Note: the PDK is modified. The flow below ran on ASAP7 with modified .lib files, in which the cells' delays, pin capacitances and power were randomly rescaled. The results are therefore not those of the original ASAP7. The other PDK files (.lef, .gds, wire RC) are unchanged.

**src/rtl/fc_weight_sequencer.sv**
```systemverilog
// fc_weight_sequencer: walks the FC weight memory one row per beat over all passes, with valid/ready flow control.
// Ports:
//   clk, reset               rising-edge clock, synchronous active-high reset
//   start, abort             sweep request (honoured only in IDLE) and sweep cancel (honoured only in FETCH)
//   pe_ready                 PE array accepts the current beat
//   address_fc               weight row address, pass*FC_ROWS + row
//   read_en_MM_fc            weight-memory read enable
//   enable_MM_out_fc         weight-memory output drive enable
//   weight_valid             current beat is valid
//   last_row, last_beat      current beat ends its pass / ends the sweep
//   pass_idx                 current pass number
//   busy, done               high through FETCH / one-cycle completion pulse
//   stall_cycles             FETCH cycles with pe_ready low (present only with FC_WSEQ_PERF_EN)
// Optional feature macro: FC_WSEQ_PERF_EN
module fc_weight_sequencer #(
    parameter int ADDR_WIDTH = 9,
    parameter int FC_ROWS    = 32,
    parameter int NUM_PASSES = 1
) (
    input  logic                  clk,
    input  logic                  reset,
    input  logic                  start,
    input  logic                  abort,
    input  logic                  pe_ready,
    output logic [ADDR_WIDTH-1:0] address_fc,
    output logic                  read_en_MM_fc,
    output logic                  enable_MM_out_fc,
    output logic                  weight_valid,
    output logic                  last_row,
    output logic                  last_beat,
    output logic [7:0]            pass_idx,
    output logic                  busy,
    output logic                  done
`ifdef FC_WSEQ_PERF_EN
    ,
    output logic [31:0]           stall_cycles
`endif
);
    localparam int RW = FC_ROWS > 1 ? $clog2(FC_ROWS) : 1;

    if (FC_ROWS < 1 || NUM_PASSES < 1 || NUM_PASSES > 256 ||
        longint'(NUM_PASSES) * longint'(FC_ROWS) > (longint'(1) << ADDR_WIDTH)) begin : g_bad_params
        $error("fc_weight_sequencer: NUM_PASSES*FC_ROWS must fit in 2**ADDR_WIDTH");
    end

    typedef enum logic [1:0] {IDLE, FETCH, DONE} state_t;
    state_t state, state_next;
    logic [RW-1:0] row;
    logic accept;

    assign last_row  = state == FETCH && row == RW'(FC_ROWS - 1);
    assign last_beat = last_row && pass_idx == 8'(NUM_PASSES - 1);

    // abort outranks a same-cycle accept, so an aborted beat never advances anything
    always_comb begin
        accept     = weight_valid && pe_ready && !abort;
        state_next = state == IDLE  ? (start ? FETCH : IDLE) :
                     state == FETCH ? (abort ? IDLE : (accept && last_beat) ? DONE : FETCH) :
                                      IDLE;
    end

    always_ff @(posedge clk) begin
        state <= reset ? IDLE : state_next;
    end

    // outputs are loaded from the next state so they line up with the state register
    always_ff @(posedge clk) begin
        if (reset) begin
            read_en_MM_fc    <= 1'b0;
            enable_MM_out_fc <= 1'b0;
            weight_valid     <= 1'b0;
            busy             <= 1'b0;
            done             <= 1'b0;
        end else begin
            read_en_MM_fc    <= state_next == FETCH;
            enable_MM_out_fc <= state_next == FETCH;
            weight_valid     <= state_next == FETCH;
            busy             <= state_next == FETCH;
            done             <= state_next == DONE;
        end
    end

    // the pass stride equals FC_ROWS, so the address simply counts accepted beats
    always_ff @(posedge clk) begin
        if (reset || state_next != FETCH) begin
            row        <= '0;
            pass_idx   <= '0;
            address_fc <= '0;
        end else if (accept) begin
            row        <= last_row ? '0 : row + RW'(1);
            pass_idx   <= last_row ? pass_idx + 8'd1 : pass_idx;
            address_fc <= address_fc + ADDR_WIDTH'(1);
        end
    end

`ifdef FC_WSEQ_PERF_EN
    always_ff @(posedge clk) begin
        if (reset || (state == IDLE && start))
            stall_cycles <= '0;
        else if (state == FETCH && !pe_ready && stall_cycles != '1)
            stall_cycles <= stall_cycles + 32'd1;
    end
`endif
endmodule

```
**config.mk**
```make
export PLATFORM = asap7
export DESIGN_NAME = fc_weight_sequencer
export DESIGN_NICKNAME = d
export VERILOG_FILES = /design/src/rtl/fc_weight_sequencer.sv
export SDC_FILE = /design/constraint.sdc
export NUM_CORES = 1
export LEC_CHECK = 0
export BUFFER_PORTS_ARGS = -buffer_cell BUFx2_ASAP7_75t_R
export CORE_UTILIZATION = 47
export CORNER = WC
export DETAILED_ROUTE_END_ITERATION = 7
export GPL_ROUTABILITY_DRIVEN = 1
export PLACE_DENSITY = 0.79
export SYNTH_ARGS = -nofsm -noshare
export SYNTH_HDL_FRONTEND = slang
export SYNTH_SLANG_ARGS = --single-unit
export WC_NLDM_LIB_FILES = /design/modified/asap7sc7p5t_AO_RVT_SS_nldm_211120.lib /design/modified/asap7sc7p5t_INVBUF_RVT_SS_nldm_220122.lib /design/modified/asap7sc7p5t_OA_RVT_SS_nldm_211120.lib /design/modified/asap7sc7p5t_SIMPLE_RVT_SS_nldm_211120.lib /design/modified/asap7sc7p5t_SEQ_RVT_SS_nldm_220123.lib
```
**constraint.sdc**
```tcl
# times in ps, capacitances in fF
create_clock -name clk -period 1390 [get_ports clk]
set_clock_uncertainty 20 [all_clocks]
set_input_delay 0 -clock clk [delete_from_list [all_inputs] [get_ports clk]]
set_output_delay 0 -clock clk [all_outputs]
set_load 3 [all_outputs]
```
**asap7_excerpts/config.mk**
```make
# Some lines of asap7/config.mk
# The design's config.mk overrides what is set with ?=.
export DONT_USE_CELLS          = *x1p*_ASAP7* *xp*_ASAP7*
export DONT_USE_CELLS          += SDF* ICG*
export IO_PLACER_H             ?= M4
export IO_PLACER_V             ?= M5
export PLACE_DENSITY ?= 0.60
export MIN_ROUTING_LAYER       ?= M2
export MIN_CLK_ROUTING_LAYER   ?= M4
export MAX_ROUTING_LAYER       ?= M7
```
**asap7_excerpts/tech.lef**
```lef
# Some lines of asap7/lef/asap7_tech_1x_201209.lef
LAYER M2
  TYPE ROUTING ;
  DIRECTION HORIZONTAL ;
  WIDTH 0.018 ;
  PITCH 0.045 0.036 ;
END M2
LAYER M3
  TYPE ROUTING ;
  DIRECTION VERTICAL ;
  PITCH 0.036 ;
  WIDTH 0.018 ;
END M3
LAYER M4
  TYPE ROUTING ;
  DIRECTION HORIZONTAL ;
  PITCH 0.048 ;
  WIDTH 0.024 ;
END M4
LAYER M5
  TYPE ROUTING ;
  DIRECTION VERTICAL ;
  PITCH 0.048 ;
  WIDTH 0.024 ;
END M5
LAYER M6
  TYPE ROUTING ;
  DIRECTION HORIZONTAL ;
  PITCH 0.064 ;
  WIDTH 0.032 ;
END M6
LAYER M7
  TYPE ROUTING ;
  DIRECTION VERTICAL ;
  PITCH 0.064 ;
  WIDTH 0.032 ;
  TYPE ROUTING ;
  DIRECTION VERTICAL ;
END M7
# Some lines of asap7/lef/asap7sc7p5t_28_R_1x_220121a.lef
SITE asap7sc7p5t
  CLASS CORE ;
  SIZE 0.054 BY 0.270 ;
END asap7sc7p5t
```
**asap7_excerpts/setRC.tcl**
```tcl
# Some lines of asap7/setRC.tcl
# Resistance in kohm and capacitance in fF, per um of wire. Final timing uses extracted values instead.
set_layer_rc -layer M2 -resistance 4.62311E-02 -capacitance 1.84542E-01
set_layer_rc -layer M3 -resistance 3.63251E-02 -capacitance 1.53955E-01
set_layer_rc -layer M4 -resistance 2.03083E-02 -capacitance 1.89434E-01
set_layer_rc -layer M5 -resistance 1.93005E-02 -capacitance 1.71593E-01
set_layer_rc -layer M6 -resistance 1.18619E-02 -capacitance 1.76146E-01
set_layer_rc -layer M7 -resistance 1.25311E-02 -capacitance 1.47030E-01
set_wire_rc -signal -resistance 3.23151E-02 -capacitance 1.73323E-01
set_wire_rc -clock -resistance 5.13971E-02 -capacitance 1.44549E-01
```
**asap7_excerpts/modified/cells.lib**
```liberty
/* modified .lib: these are not the original PDK's values */
/* An excerpt, not the whole library; the values are the modified ones that the flow read. It holds,
   for a selection of cell families, the type with the most total area after synthesis. Some cells
   of the worst setup path after layout are included. Delay tables are given for some arcs of that
   path, cut to the rows and columns near its slews and loads. Of an arc's conditions, only those
   that set its delay on the path are kept. Further tables are examples, with their first few index
   points only. All files have the units and conditions of the first. Other cells, attributes and
   tables are omitted. */
/* /design/modified/asap7sc7p5t_AO_RVT_SS_nldm_211120.lib (modified) */
library (asap7sc7p5t_AO_RVT_SS_nldm_211120) {
  delay_model : table_lookup;
  capacitive_load_unit (1,ff);
  leakage_power_unit : "1pW";
  time_unit : "1ps";
  voltage_unit : "1V";
  nom_voltage : 0.63;
  lu_table_template (delay_template_7x7_x1) {
    variable_1 : input_net_transition;
    variable_2 : total_output_net_capacitance;
  }
  cell (AO21x1_ASAP7_75t_R) {
    area : 0.08748;
    leakage_power () {
      value : 1499.84;
    }
    pin (Y) {
      direction : output;
      function : "(A1 * A2) + (B)";
      timing () {
        related_pin : "A1";
        timing_sense : positive_unate;
        timing_type : combinational;
        cell_rise (delay_template_7x7_x1) {
          index_1 ("5, 10, 20");
          index_2 ("0.72, 1.44");
          values ( \
            "36.0597, 43.7329", \
            "37.905, 45.5828", \
            "41.474, 49.1017" \
          );
        }
      }
    }
    pin (A1) {
      direction : input;
      capacitance : 0.648278;
    }
    pin (A2) {
      direction : input;
      capacitance : 0.665598;
    }
    pin (B) {
      direction : input;
      capacitance : 0.666718;
    }
  }
}
/* /design/modified/asap7sc7p5t_INVBUF_RVT_SS_nldm_220122.lib (modified) */
library (asap7sc7p5t_INVBUF_RVT_SS_nldm_211120) {
  lu_table_template (delay_template_7x7_x1) {
    variable_1 : input_net_transition;
    variable_2 : total_output_net_capacitance;
  }
  cell (BUFx2_ASAP7_75t_R) {
    area : 0.0729;
    leakage_power () {
      value : 1980.2;
    }
    pin (Y) {
      direction : output;
      function : "A";
      timing () {
        related_pin : "A";
        timing_sense : positive_unate;
        timing_type : combinational;
        cell_fall (delay_template_7x7_x1) {
          index_1 ("40, 80");
          index_2 ("11.52, 23.04");
          values ( \
            "78.2331, 111.062", \
            "92.2, 124.988" \
          );
        }
      }
    }
    pin (A) {
      direction : input;
      capacitance : 0.602735;
    }
  }
  cell (INVx1_ASAP7_75t_R) {
    area : 0.04374;
    leakage_power () {
      value : 594.013;
    }
    pin (Y) {
      direction : output;
      function : "!A";
      timing () {
        related_pin : "A";
        timing_sense : negative_unate;
        timing_type : combinational;
        cell_rise (delay_template_7x7_x1) {
          index_1 ("5, 10");
          index_2 ("0.72, 1.44");
          values ( \
            "10.6316, 15.6469", \
            "12.5249, 17.5749" \
          );
        }
      }
    }
    pin (A) {
      direction : input;
      capacitance : 0.769759;
    }
  }
}
/* /design/modified/asap7sc7p5t_OA_RVT_SS_nldm_211120.lib (modified) */
library (asap7sc7p5t_OA_RVT_SS_nldm_211120) {
  lu_table_template (delay_template_7x7_x1) {
    variable_1 : input_net_transition;
    variable_2 : total_output_net_capacitance;
  }
  power_lut_template (power_template_7x7_x1) {
    variable_1 : input_transition_time;
    variable_2 : total_output_net_capacitance;
  }
  cell (OA211x2_ASAP7_75t_R) {
    area : 0.11664;
    pin (Y) {
      direction : output;
      function : "(A1 * B * C) + (A2 * B * C)";
      timing () {
        related_pin : "C";
        timing_sense : positive_unate;
        timing_type : combinational;
        when : "(A1 * A2 * B)";
        cell_fall (delay_template_7x7_x1) {
          index_1 ("80, 160");
          index_2 ("1.44, 2.88");
          values ( \
            "121.621, 130.703", \
            "160.477, 170.276" \
          );
        }
      }
    }
    pin (A1) {
      direction : input;
      capacitance : 0.533971;
    }
    pin (A2) {
      direction : input;
      capacitance : 0.568056;
    }
    pin (B) {
      direction : input;
      capacitance : 0.430632;
    }
    pin (C) {
      direction : input;
      capacitance : 0.442684;
    }
  }
  cell (OAI21x1_ASAP7_75t_R) {
    area : 0.11664;
    leakage_power () {
      value : 1775.57;
    }
    pin (Y) {
      direction : output;
      function : "(!A1 * !A2) + (!B)";
      internal_power () {
        related_pin : "B";
        when : "(!A1 * A2)";
        rise_power (power_template_7x7_x1) {
          index_1 ("5, 10");
          index_2 ("0.72, 1.44, 2.88");
          values ( \
            "0.47377, 0.479697, 0.484899", \
            "0.465349, 0.471264, 0.47965" \
          );
        }
      }
    }
    pin (A1) {
      direction : input;
      capacitance : 1.21332;
    }
    pin (A2) {
      direction : input;
      capacitance : 1.03175;
    }
    pin (B) {
      direction : input;
      capacitance : 1.37772;
    }
  }
}
/* /design/modified/asap7sc7p5t_SIMPLE_RVT_SS_nldm_211120.lib (modified) */
library (asap7sc7p5t_SIMPLE_RVT_SS_nldm_211120) {
  lu_table_template (delay_template_7x7_x1) {
    variable_1 : input_net_transition;
    variable_2 : total_output_net_capacitance;
  }
  power_lut_template (power_template_7x7_x1) {
    variable_1 : input_transition_time;
    variable_2 : total_output_net_capacitance;
  }
  cell (AND3x1_ASAP7_75t_R) {
    area : 0.08748;
    leakage_power () {
      value : 1070.54;
    }
    pin (Y) {
      direction : output;
      function : "(A * B * C)";
      timing () {
        related_pin : "A";
        timing_sense : positive_unate;
        timing_type : combinational;
        cell_rise (delay_template_7x7_x1) {
          index_1 ("5, 10, 20");
          index_2 ("0.72, 1.44, 2.88");
          values ( \
            "40.4537, 47.8129, 60.5799", \
            "41.9808, 49.2965, 62.1", \
            "45.481, 52.8183, 65.6128" \
          );
        }
      }
    }
    pin (A) {
      direction : input;
      capacitance : 0.663888;
    }
    pin (B) {
      direction : input;
      capacitance : 0.618471;
    }
    pin (C) {
      direction : input;
      capacitance : 0.617515;
    }
  }
  cell (NAND2x1_ASAP7_75t_R) {
    area : 0.08748;
    leakage_power () {
      value : 1101.49;
    }
    pin (Y) {
      direction : output;
      function : "(!A) + (!B)";
      timing () {
        related_pin : "A";
        timing_sense : negative_unate;
        timing_type : combinational;
        cell_rise (delay_template_7x7_x1) {
          index_1 ("5, 10");
          index_2 ("0.72, 1.44, 2.88");
          values ( \
            "18.7193, 24.6549, 36.2761", \
            "20.7755, 26.7621, 38.4314" \
          );
        }
      }
    }
    pin (A) {
      direction : input;
      capacitance : 1.21162;
    }
    pin (B) {
      direction : input;
      capacitance : 1.21102;
    }
  }
  cell (NOR2x1_ASAP7_75t_R) {
    area : 0.08748;
    leakage_power () {
      value : 1054.97;
    }
    pin (Y) {
      direction : output;
      function : "(!A * !B)";
      timing () {
        related_pin : "A";
        timing_sense : negative_unate;
        timing_type : combinational;
        cell_rise (delay_template_7x7_x1) {
          index_1 ("5, 10");
          index_2 ("0.72, 1.44");
          values ( \
            "27.1922, 36.2599", \
            "30.3748, 39.5097" \
          );
        }
      }
    }
    pin (A) {
      direction : input;
      capacitance : 1.14705;
    }
    pin (B) {
      direction : input;
      capacitance : 1.1659;
    }
  }
  cell (OR4x1_ASAP7_75t_R) {
    area : 0.10206;
    leakage_power () {
      value : 1053.61;
    }
    pin (Y) {
      direction : output;
      function : "(A) + (B) + (C) + (D)";
      timing () {
        related_pin : "D";
        timing_sense : positive_unate;
        timing_type : combinational;
        cell_fall (delay_template_7x7_x1) {
          index_1 ("20, 40, 80");
          index_2 ("0.72, 1.44");
          values ( \
            "113.439, 125.444", \
            "119.494, 131.512", \
            "129.91, 142.082" \
          );
        }
      }
      internal_power () {
        related_pin : "D";
        rise_power (power_template_7x7_x1) {
          index_1 ("5, 10");
          index_2 ("0.72, 1.44");
          values ( \
            "0.155204, 0.160594", \
            "0.15172, 0.156987" \
          );
        }
      }
    }
    pin (A) {
      direction : input;
      capacitance : 0.570608;
    }
    pin (B) {
      direction : input;
      capacitance : 0.525176;
    }
    pin (C) {
      direction : input;
      capacitance : 0.521029;
    }
    pin (D) {
      direction : input;
      capacitance : 0.540694;
    }
  }
  cell (XNOR2x2_ASAP7_75t_R) {
    area : 0.16038;
    leakage_power () {
      value : 1738.38;
    }
    pin (Y) {
      direction : output;
      function : "(A * B) + (!A * !B)";
      timing () {
        related_pin : "A";
        timing_sense : positive_unate;
        timing_type : combinational;
        when : "B";
        cell_rise (delay_template_7x7_x1) {
          index_1 ("5, 10, 20");
          index_2 ("1.44, 2.88");
          values ( \
            "41.5714, 49.2434", \
            "43.2967, 50.9714", \
            "46.697, 54.3576" \
          );
        }
      }
    }
    pin (A) {
      direction : input;
      capacitance : 1.22698;
    }
    pin (B) {
      direction : input;
      capacitance : 1.16796;
    }
  }
}
/* /design/modified/asap7sc7p5t_SEQ_RVT_SS_nldm_220123.lib (modified) */
library (asap7sc7p5t_SEQ_RVT_SS_nldm_220123) {
  lu_table_template (delay_template_7x7) {
    variable_1 : input_net_transition;
    variable_2 : total_output_net_capacitance;
  }
  power_lut_template (passive_power_template_7x1) {
    variable_1 : input_transition_time;
  }
  cell (DFFHQNx1_ASAP7_75t_R) {
    area : 0.2916;
    leakage_power () {
      value : 2329.7;
    }
    pin (QN) {
      direction : output;
      function : "IQN";
      timing () {
        related_pin : "CLK";
        timing_sense : non_unate;
        timing_type : rising_edge;
        cell_fall (delay_template_7x7) {
          index_1 ("40, 80, 160");
          index_2 ("2.88, 5.76");
          values ( \
            "126.187, 149.626", \
            "139.256, 162.692", \
            "157.606, 181.044" \
          );
        }
      }
    }
    pin (CLK) {
      direction : input;
      capacitance : 0.594029;
      internal_power () {
        when : "(!D * !QN)";
        fall_power (passive_power_template_7x1) {
          index_1 ("5, 10");
          values ( \
            "0.469354, 0.467167" \
          );
        }
      }
    }
    pin (D) {
      direction : input;
      capacitance : 0.697886;
    }
    ff (IQN,IQNN) {
      clocked_on : "CLK";
      next_state : "!D";
    }
  }
}
```
Results with the modified .lib:
### Word level (Yosys, flattened, before mapping)

Cells that the tools add are included.

* bits of input ports: 5
* output and inout port bits: 24
* word-level logic and storage cells: 30
* register bits: 26

* add/subtract/negate cells: 3
* mux-type cells: 6
* equal/unequal tests: 5
* reductions and logical operators: 10

Operators by type and width (count)
* 9-bit by 1-bit adder with 9-bit output, second input constant: 1
* 8-bit by 1-bit adder with 8-bit output, second input constant: 1
* 8-bit logical NOT: 1
* 2-bit two-way mux: 4
* 5-bit by 1-bit adder with 5-bit output, second input constant: 1
* 5-bit equality test, second input constant: 1
* 1-bit logical AND: 5
* 5-bit two-way mux: 1
* 2-bit by 1-bit equality test with 1-bit output, second input constant: 2
* 2-bit equality test, second input constant: 1
* 2-bit logical NOT: 1
* 2-bit by 1-bit inequality test with 1-bit output, second input constant: 1
* 2-bit AND reduction: 1
* 1-bit logical NOT: 1
* 1-bit logical OR: 1
* 1-bit two-way mux: 1

### Longest topological paths before layout

* depth in word-level cells: 10
* mapped depth: 6
* depth with buffers taken out: 5

### Worst setup path after synthesis

Ideal clock, no wire load.

* kind: reg-to-reg
* from: register pass_idx[0]
* to: register pass_idx[7]
* library setup time: 12.3 ps
* period minus slack after synthesis: 652.7 ps
* slack: 737.3 ps
* stages on the path, launching flop included: 6
* required time: 1357.7 ps
* data arrival time: 620.4 ps
* path buffers: 1
* cells stage by stage: DFFHQNx1 -> OR4x1 -> OR4x1 -> BUFx2 -> OR5x1 -> AND4x1

* word-level cells in the longest chain between the ends: 9

RTL lines
* start, declared: line 31 `output logic [7:0] pass_idx,`
* start signal, assigned: line 91 `pass_idx <= last_row ? pass_idx + 8'd1 : pass_idx;`
* 8-bit logical NOT: line 52 `assign last_beat = last_row && pass_idx == 8'(NUM_PASSES - 1);`
* 1-bit logical AND: line 52
* 1-bit logical AND: line 58 `state == FETCH ? (abort ? IDLE : (accept && last_beat) ? DONE : FETCH) :`
* 2-bit two-way mux (3 in a row): line 58
* 2-bit two-way mux: line 57 `state_next = state == IDLE ? (start ? FETCH : IDLE) :`
* 2-bit by 1-bit inequality test with 1-bit output: line 85 `if (reset || state_next != FETCH) begin`
* 1-bit logical OR: line 85

Several ways; a longest one is shown, not always the timed one.
A chain may end at the register's enable or synchronous reset.

### Cells and area after synthesis, for the excerpt's cell types

Cells by type
* DFFHQNx1: count 24, total area 6.998 µm²
* OAI21x1: count 14, total area 1.633 µm²
* OR4x1: count 12, total area 1.225 µm²
* INVx1: count 25, total area 1.094 µm²
* AND3x1: count 10, total area 0.875 µm²
* OA211x2: count 6, total area 0.700 µm²
* XNOR2x2: count 4, total area 0.642 µm²
* BUFx2: count 6, total area 0.437 µm²
* NAND2x1: count 5, total area 0.437 µm²
* AO21x1: count 2, total area 0.175 µm²
* NOR2x1: count 2, total area 0.175 µm²
* types not in the excerpt (12): count 32, total area 3.339 µm²
* total: count 142, total area 17.729 µm²

### Worst setup path after layout, arc by arc

Extracted parasitics: loads include the wires, and delays are computed at the effective capacitance, not at the whole load.

* kind: reg-to-reg
* clock arrival at the launching flip-flop: 97.5 ps

Arc by arc
* DFFHQNx1: arc CLK -> QN, edge in and out rise -> fall, input wire delay 0.0 ps, input transition 94.8 ps, fanout 6, output load 4.35 fF, arc delay 154.5 ps
* OR4x1: arc A -> Y, edge in and out fall -> fall, input wire delay 0.3 ps, input transition 87.8 ps, fanout 1, output load 0.70 fF, arc delay 130.1 ps
* OR4x1: arc D -> Y, edge in and out fall -> fall, input wire delay 0.1 ps, input transition 44.1 ps, fanout 1, output load 0.73 fF, arc delay 120.7 ps
* BUFx2: arc A -> Y, edge in and out fall -> fall, input wire delay 0.1 ps, input transition 44.6 ps, fanout 17, output load 16.43 fF, arc delay 92.5 ps
* OA31x2: arc A1 -> Y, edge in and out fall -> fall, input wire delay 0.7 ps, input transition 110.3 ps, fanout 21, output load 15.03 fF, arc delay 132.8 ps
* OA211x2: arc C -> Y, edge in and out fall -> fall, input wire delay 0.7 ps, input transition 133.2 ps, fanout 1, output load 0.75 fF, arc delay 142.8 ps

* data arrival time: 872.9 ps
* required time: 1468.9 ps
* slack: 596.0 ps

Results with the modified .lib:
==> summary.md <==
| Metric | Value |
|---|---|
| Final Setup Violations | 0 |
| Clock sink total | 24 |
| FF+latch area | 7.00 um2 |
| Crit path largest cell delay | 154 ps |
| Worst EP required | 1469 ps |
| Actual slew at the worst max-slew pin | 229 ps |
| Height of the die | 8.14 um |
| Largest family of logic cells by synthesized area | simple AND/OR/NAND/NOR gates |
| Delay-heaviest family, CP | compound AO/OA/AOI/OAI gates |
| Starting Density | 48.9% |
| Worst r2r src | busy |
| CTS tree | built |
| Largest net degree at the start of global routing | 22 |
| Sw power | 7.36 uW |
| CP Class | reg2reg |
| Area of the multi-input gates | 8.79 um2 |
| ANT cells | 0 |
| Finished Layout Cells | 213 |
| CTS clock-pin slew for the worst setup and hold paths | 95 ps |
| Status | completed |
| Gpl congestion | 0.484 |
| Worst hold path class | in2reg |
| Vias | 1284 |
| Final ANT Viol Nets | 0 |
| Dpl hpwl | 236 um |
| Critical path fanouts, max | 21 |
| HP Start | reset |
| Synth Cell Area | 17.7 um2 |
| Die Width | 8.14 um |
| Compound-Gate Fraction of Synth Area | 16.5% |
| H-tree Lvls | 1 |
| Routed vias/inst | 6.03 |
| Sw frac | 26.2% |
| Post-synth cell types | 23 |
| NumNets Final | 175 |
| Core Region | 36.2 um2 |
| Grt M2 use | 11.8% |
| Adder-Cell Fraction of Synth Area | 0% |
| Root Driver | BUFx2 |
| Worst setup SP type | flop |
| Max-Cap Viols | 0 |
| Simple-gate share of the synthesized area | 28.5% |
| Top Ports | 29 |
| Syn avg cell area | 0.125 um2 |
| GRT Total Usage | 5.82% |
| Sequential share of the synthesized area | 39.5% |
| FF-to-FF setup slack | 596 ps |
| Yosys warns | 1 |
| CTS max path bufs | 2 |
| Synth Register Bits | 24 |
| Power Density | 1350 nW/um2 |
| Post-route clock period utilization | 57.1% |
| Global-route wire length before repair | 510 um |
| Die area | 66.3 um2 |
| M4 Use GR | 2.23% |
| Worst Hold Depth | 6 |
| Slowest CP cell | DFFHQNx1 |
| Most common cell on crit path | OR4x1 |
| Unrepaired setup endpoints after global routing | false |
| Reg2reg path depth | 5 |
| Total power | 28.1 uW |
| Post-DR wirelength/cell | 1.40 um |
| Vias in the first global route | 1262 |
| CTS Buf Count | 3 |
| Max frequency | 1260 MHz |
| Crit path DAT | 873 ps |
| Rel. slew slack | 28.4% |
| TNS Setup | 0 ps |
| Fin. max-slew vios | 0 |
| Hold Fails Final Rpt | 0 |
| Area delta synth->final | 17.7% |
| DRC | 0 |
| Layout cell share with drive strength beyond 1 | 36.1% |
| First drt pass iteration count | 3 |
| GRT Residual Overflow | 0 |
| Skew-Pair Late Insertion Delay | 98 ps |
| Comb pwr share | 8.4% |
| Fin crit period | 794 ps |
| I/O Buffers | 28 |
| XOR/XNOR share of the synthesized area | 4.52% |
| Cell count after synthesis | 142 |
| CP endpoint kind | flop |
| RR Endpoint | pass_idx[4] |
| Drt initial violations | 37 |
| Buffers plus inverters on the worst setup path | 1 |
| Fin Hold WS | 3.82 ps |
| WL final | 298 um |
| Part of the power in the clock network | 31.2% |
| Fillers | 202 |
| Syn Nets | 147 |
| Layer with the highest usage | M3 |
| Dpl cells | 205 |
| Pint | 20.5 uW |
| VDD IR max | 0.000524 V |
| M3 Resource Use GR | 12.1% |
| Leak | 0.249 uW |
| Hold Path Sink | state[1] |
| Seq pwr share | 60.4% |
| Row cnt | 22 |
| CP Cell Sequence | OR4x1 -> OR4x1 -> BUFx2 -> OA31x2 -> OA211x2 |
[worst reg2reg max path: cells and delay by family (launching register included)]
family          cells  stage delay, ps
buf+inv             1              93
compound gates      2             277
flops               1             154
simple gates        2             251
[placed cells by master (no fill, tap or decap), drive strengths merged, types with 5 or more instances in the layout]
cell    netlist  routed
OR4          12      12
AND2          6       6
INV          25      26
OA211         6       6
OR3           5       5
AND3         10      10
DFFHQN       24      24
NAND2         5       5
BUF          10      36
OAI21        14      14
[power groups by stage]
| stage | logic [uW] | clock network, uW | registers [uW] |
|---|---|---|---|
| after floorplan | 1.94 | 0 | 17.6 |
| after detailed placement | 2.24 | 0 | 17.6 |
| after global placement | 2.21 | 0 | 17.6 |
| after global routing | 2.45 | 9.34 | 17.0 |
| final | 2.37 | 8.76 | 17.0 |
| after CTS | 2.38 | 8.87 | 17.0 |
[cell families (layout without fill, tap and decap cells)]
group / Yosys count / after routing
AND/OR/NAND/NOR: 53 / 53
buffers and inverters: 35 / 62
flip-flops: 24 / 24
AO/OA/AOI/OAI: 25 / 25
XOR/XNOR: 5 / 5
[state kept, by name, summed over array words and instances, names as in the netlist]
register	cells
state	1
row	5
pass_idx	8
busy	1
address_fc	9
[cells in the mapped netlist]
library cell,instances,area (um2)
BUFx6f,1,0.146
NOR2x1,2,0.175
AND2x2,6,0.525
INVx1,25,1.09
AND4x1,4,0.408
OR5x1,3,0.350
XOR2x2,1,0.160
OAI21x1,14,1.63
XNOR2x2,4,0.642
OA211x2,6,0.700
DFFHQNx1,24,7.00
AO21x1,2,0.175
BUFx3,3,0.262
OA21x2,2,0.204
AND5x1,1,0.117
BUFx2,6,0.437
NOR3x1,1,0.160
OR4x1,12,1.22
OA31x2,1,0.219
AND3x1,10,0.875
NAND2x1,5,0.437
OR3x1,5,0.437
OR2x2,4,0.350
[stage by stage]
stage                     utilization, %  setup slack, ps  area (um2)
after floorplan                        -              737        17.7
after global placement              56.0              620        20.3
after detailed placement            56.0              614        20.3
after CTS                           57.6              596        20.9
after global routing                57.6              578        20.9
final                               57.6              596        20.9
[layer usage]
layer	wire (um)	vias up
M6	0	0
M1	-	536
M4	24	20
M2	113	667
M7	0	-
M3	146	61
M5	13	0
[area by class of cell]
class                           instances  share of cell area (%)
Tap cell                               44                    6.15
Inverter                               25                    5.24
Sequential cell                        24                    33.5
Clock inverter                          1                   0.349
Timing Repair Buffer                   33                    11.5
Multi-Input combinational cell         83                    42.1
Clock buffer                            3                    1.05
[worst max path at each step]
stage	startpoint	end	slack [ps]	cells past startpoint
after floorplan	pass_idx[0]	pass_idx[7]	737	5
after global placement	busy	address_fc[7]	620	5
after detailed placement	busy	address_fc[1]	614	5
after CTS	busy	pass_idx[4]	596	5
after global routing	busy	pass_idx[4]	578	5
final	busy	pass_idx[4]	596	5
[repair_timing]
item	in CTS	in global routing
endpoints found under the hold margin	5	0
setup buffers	0	0
resized for setup	0	0
endpoints found under the setup margin	0	0
hold buffers	4	0
Note: power is estimated with default switching activity, not from simulation.
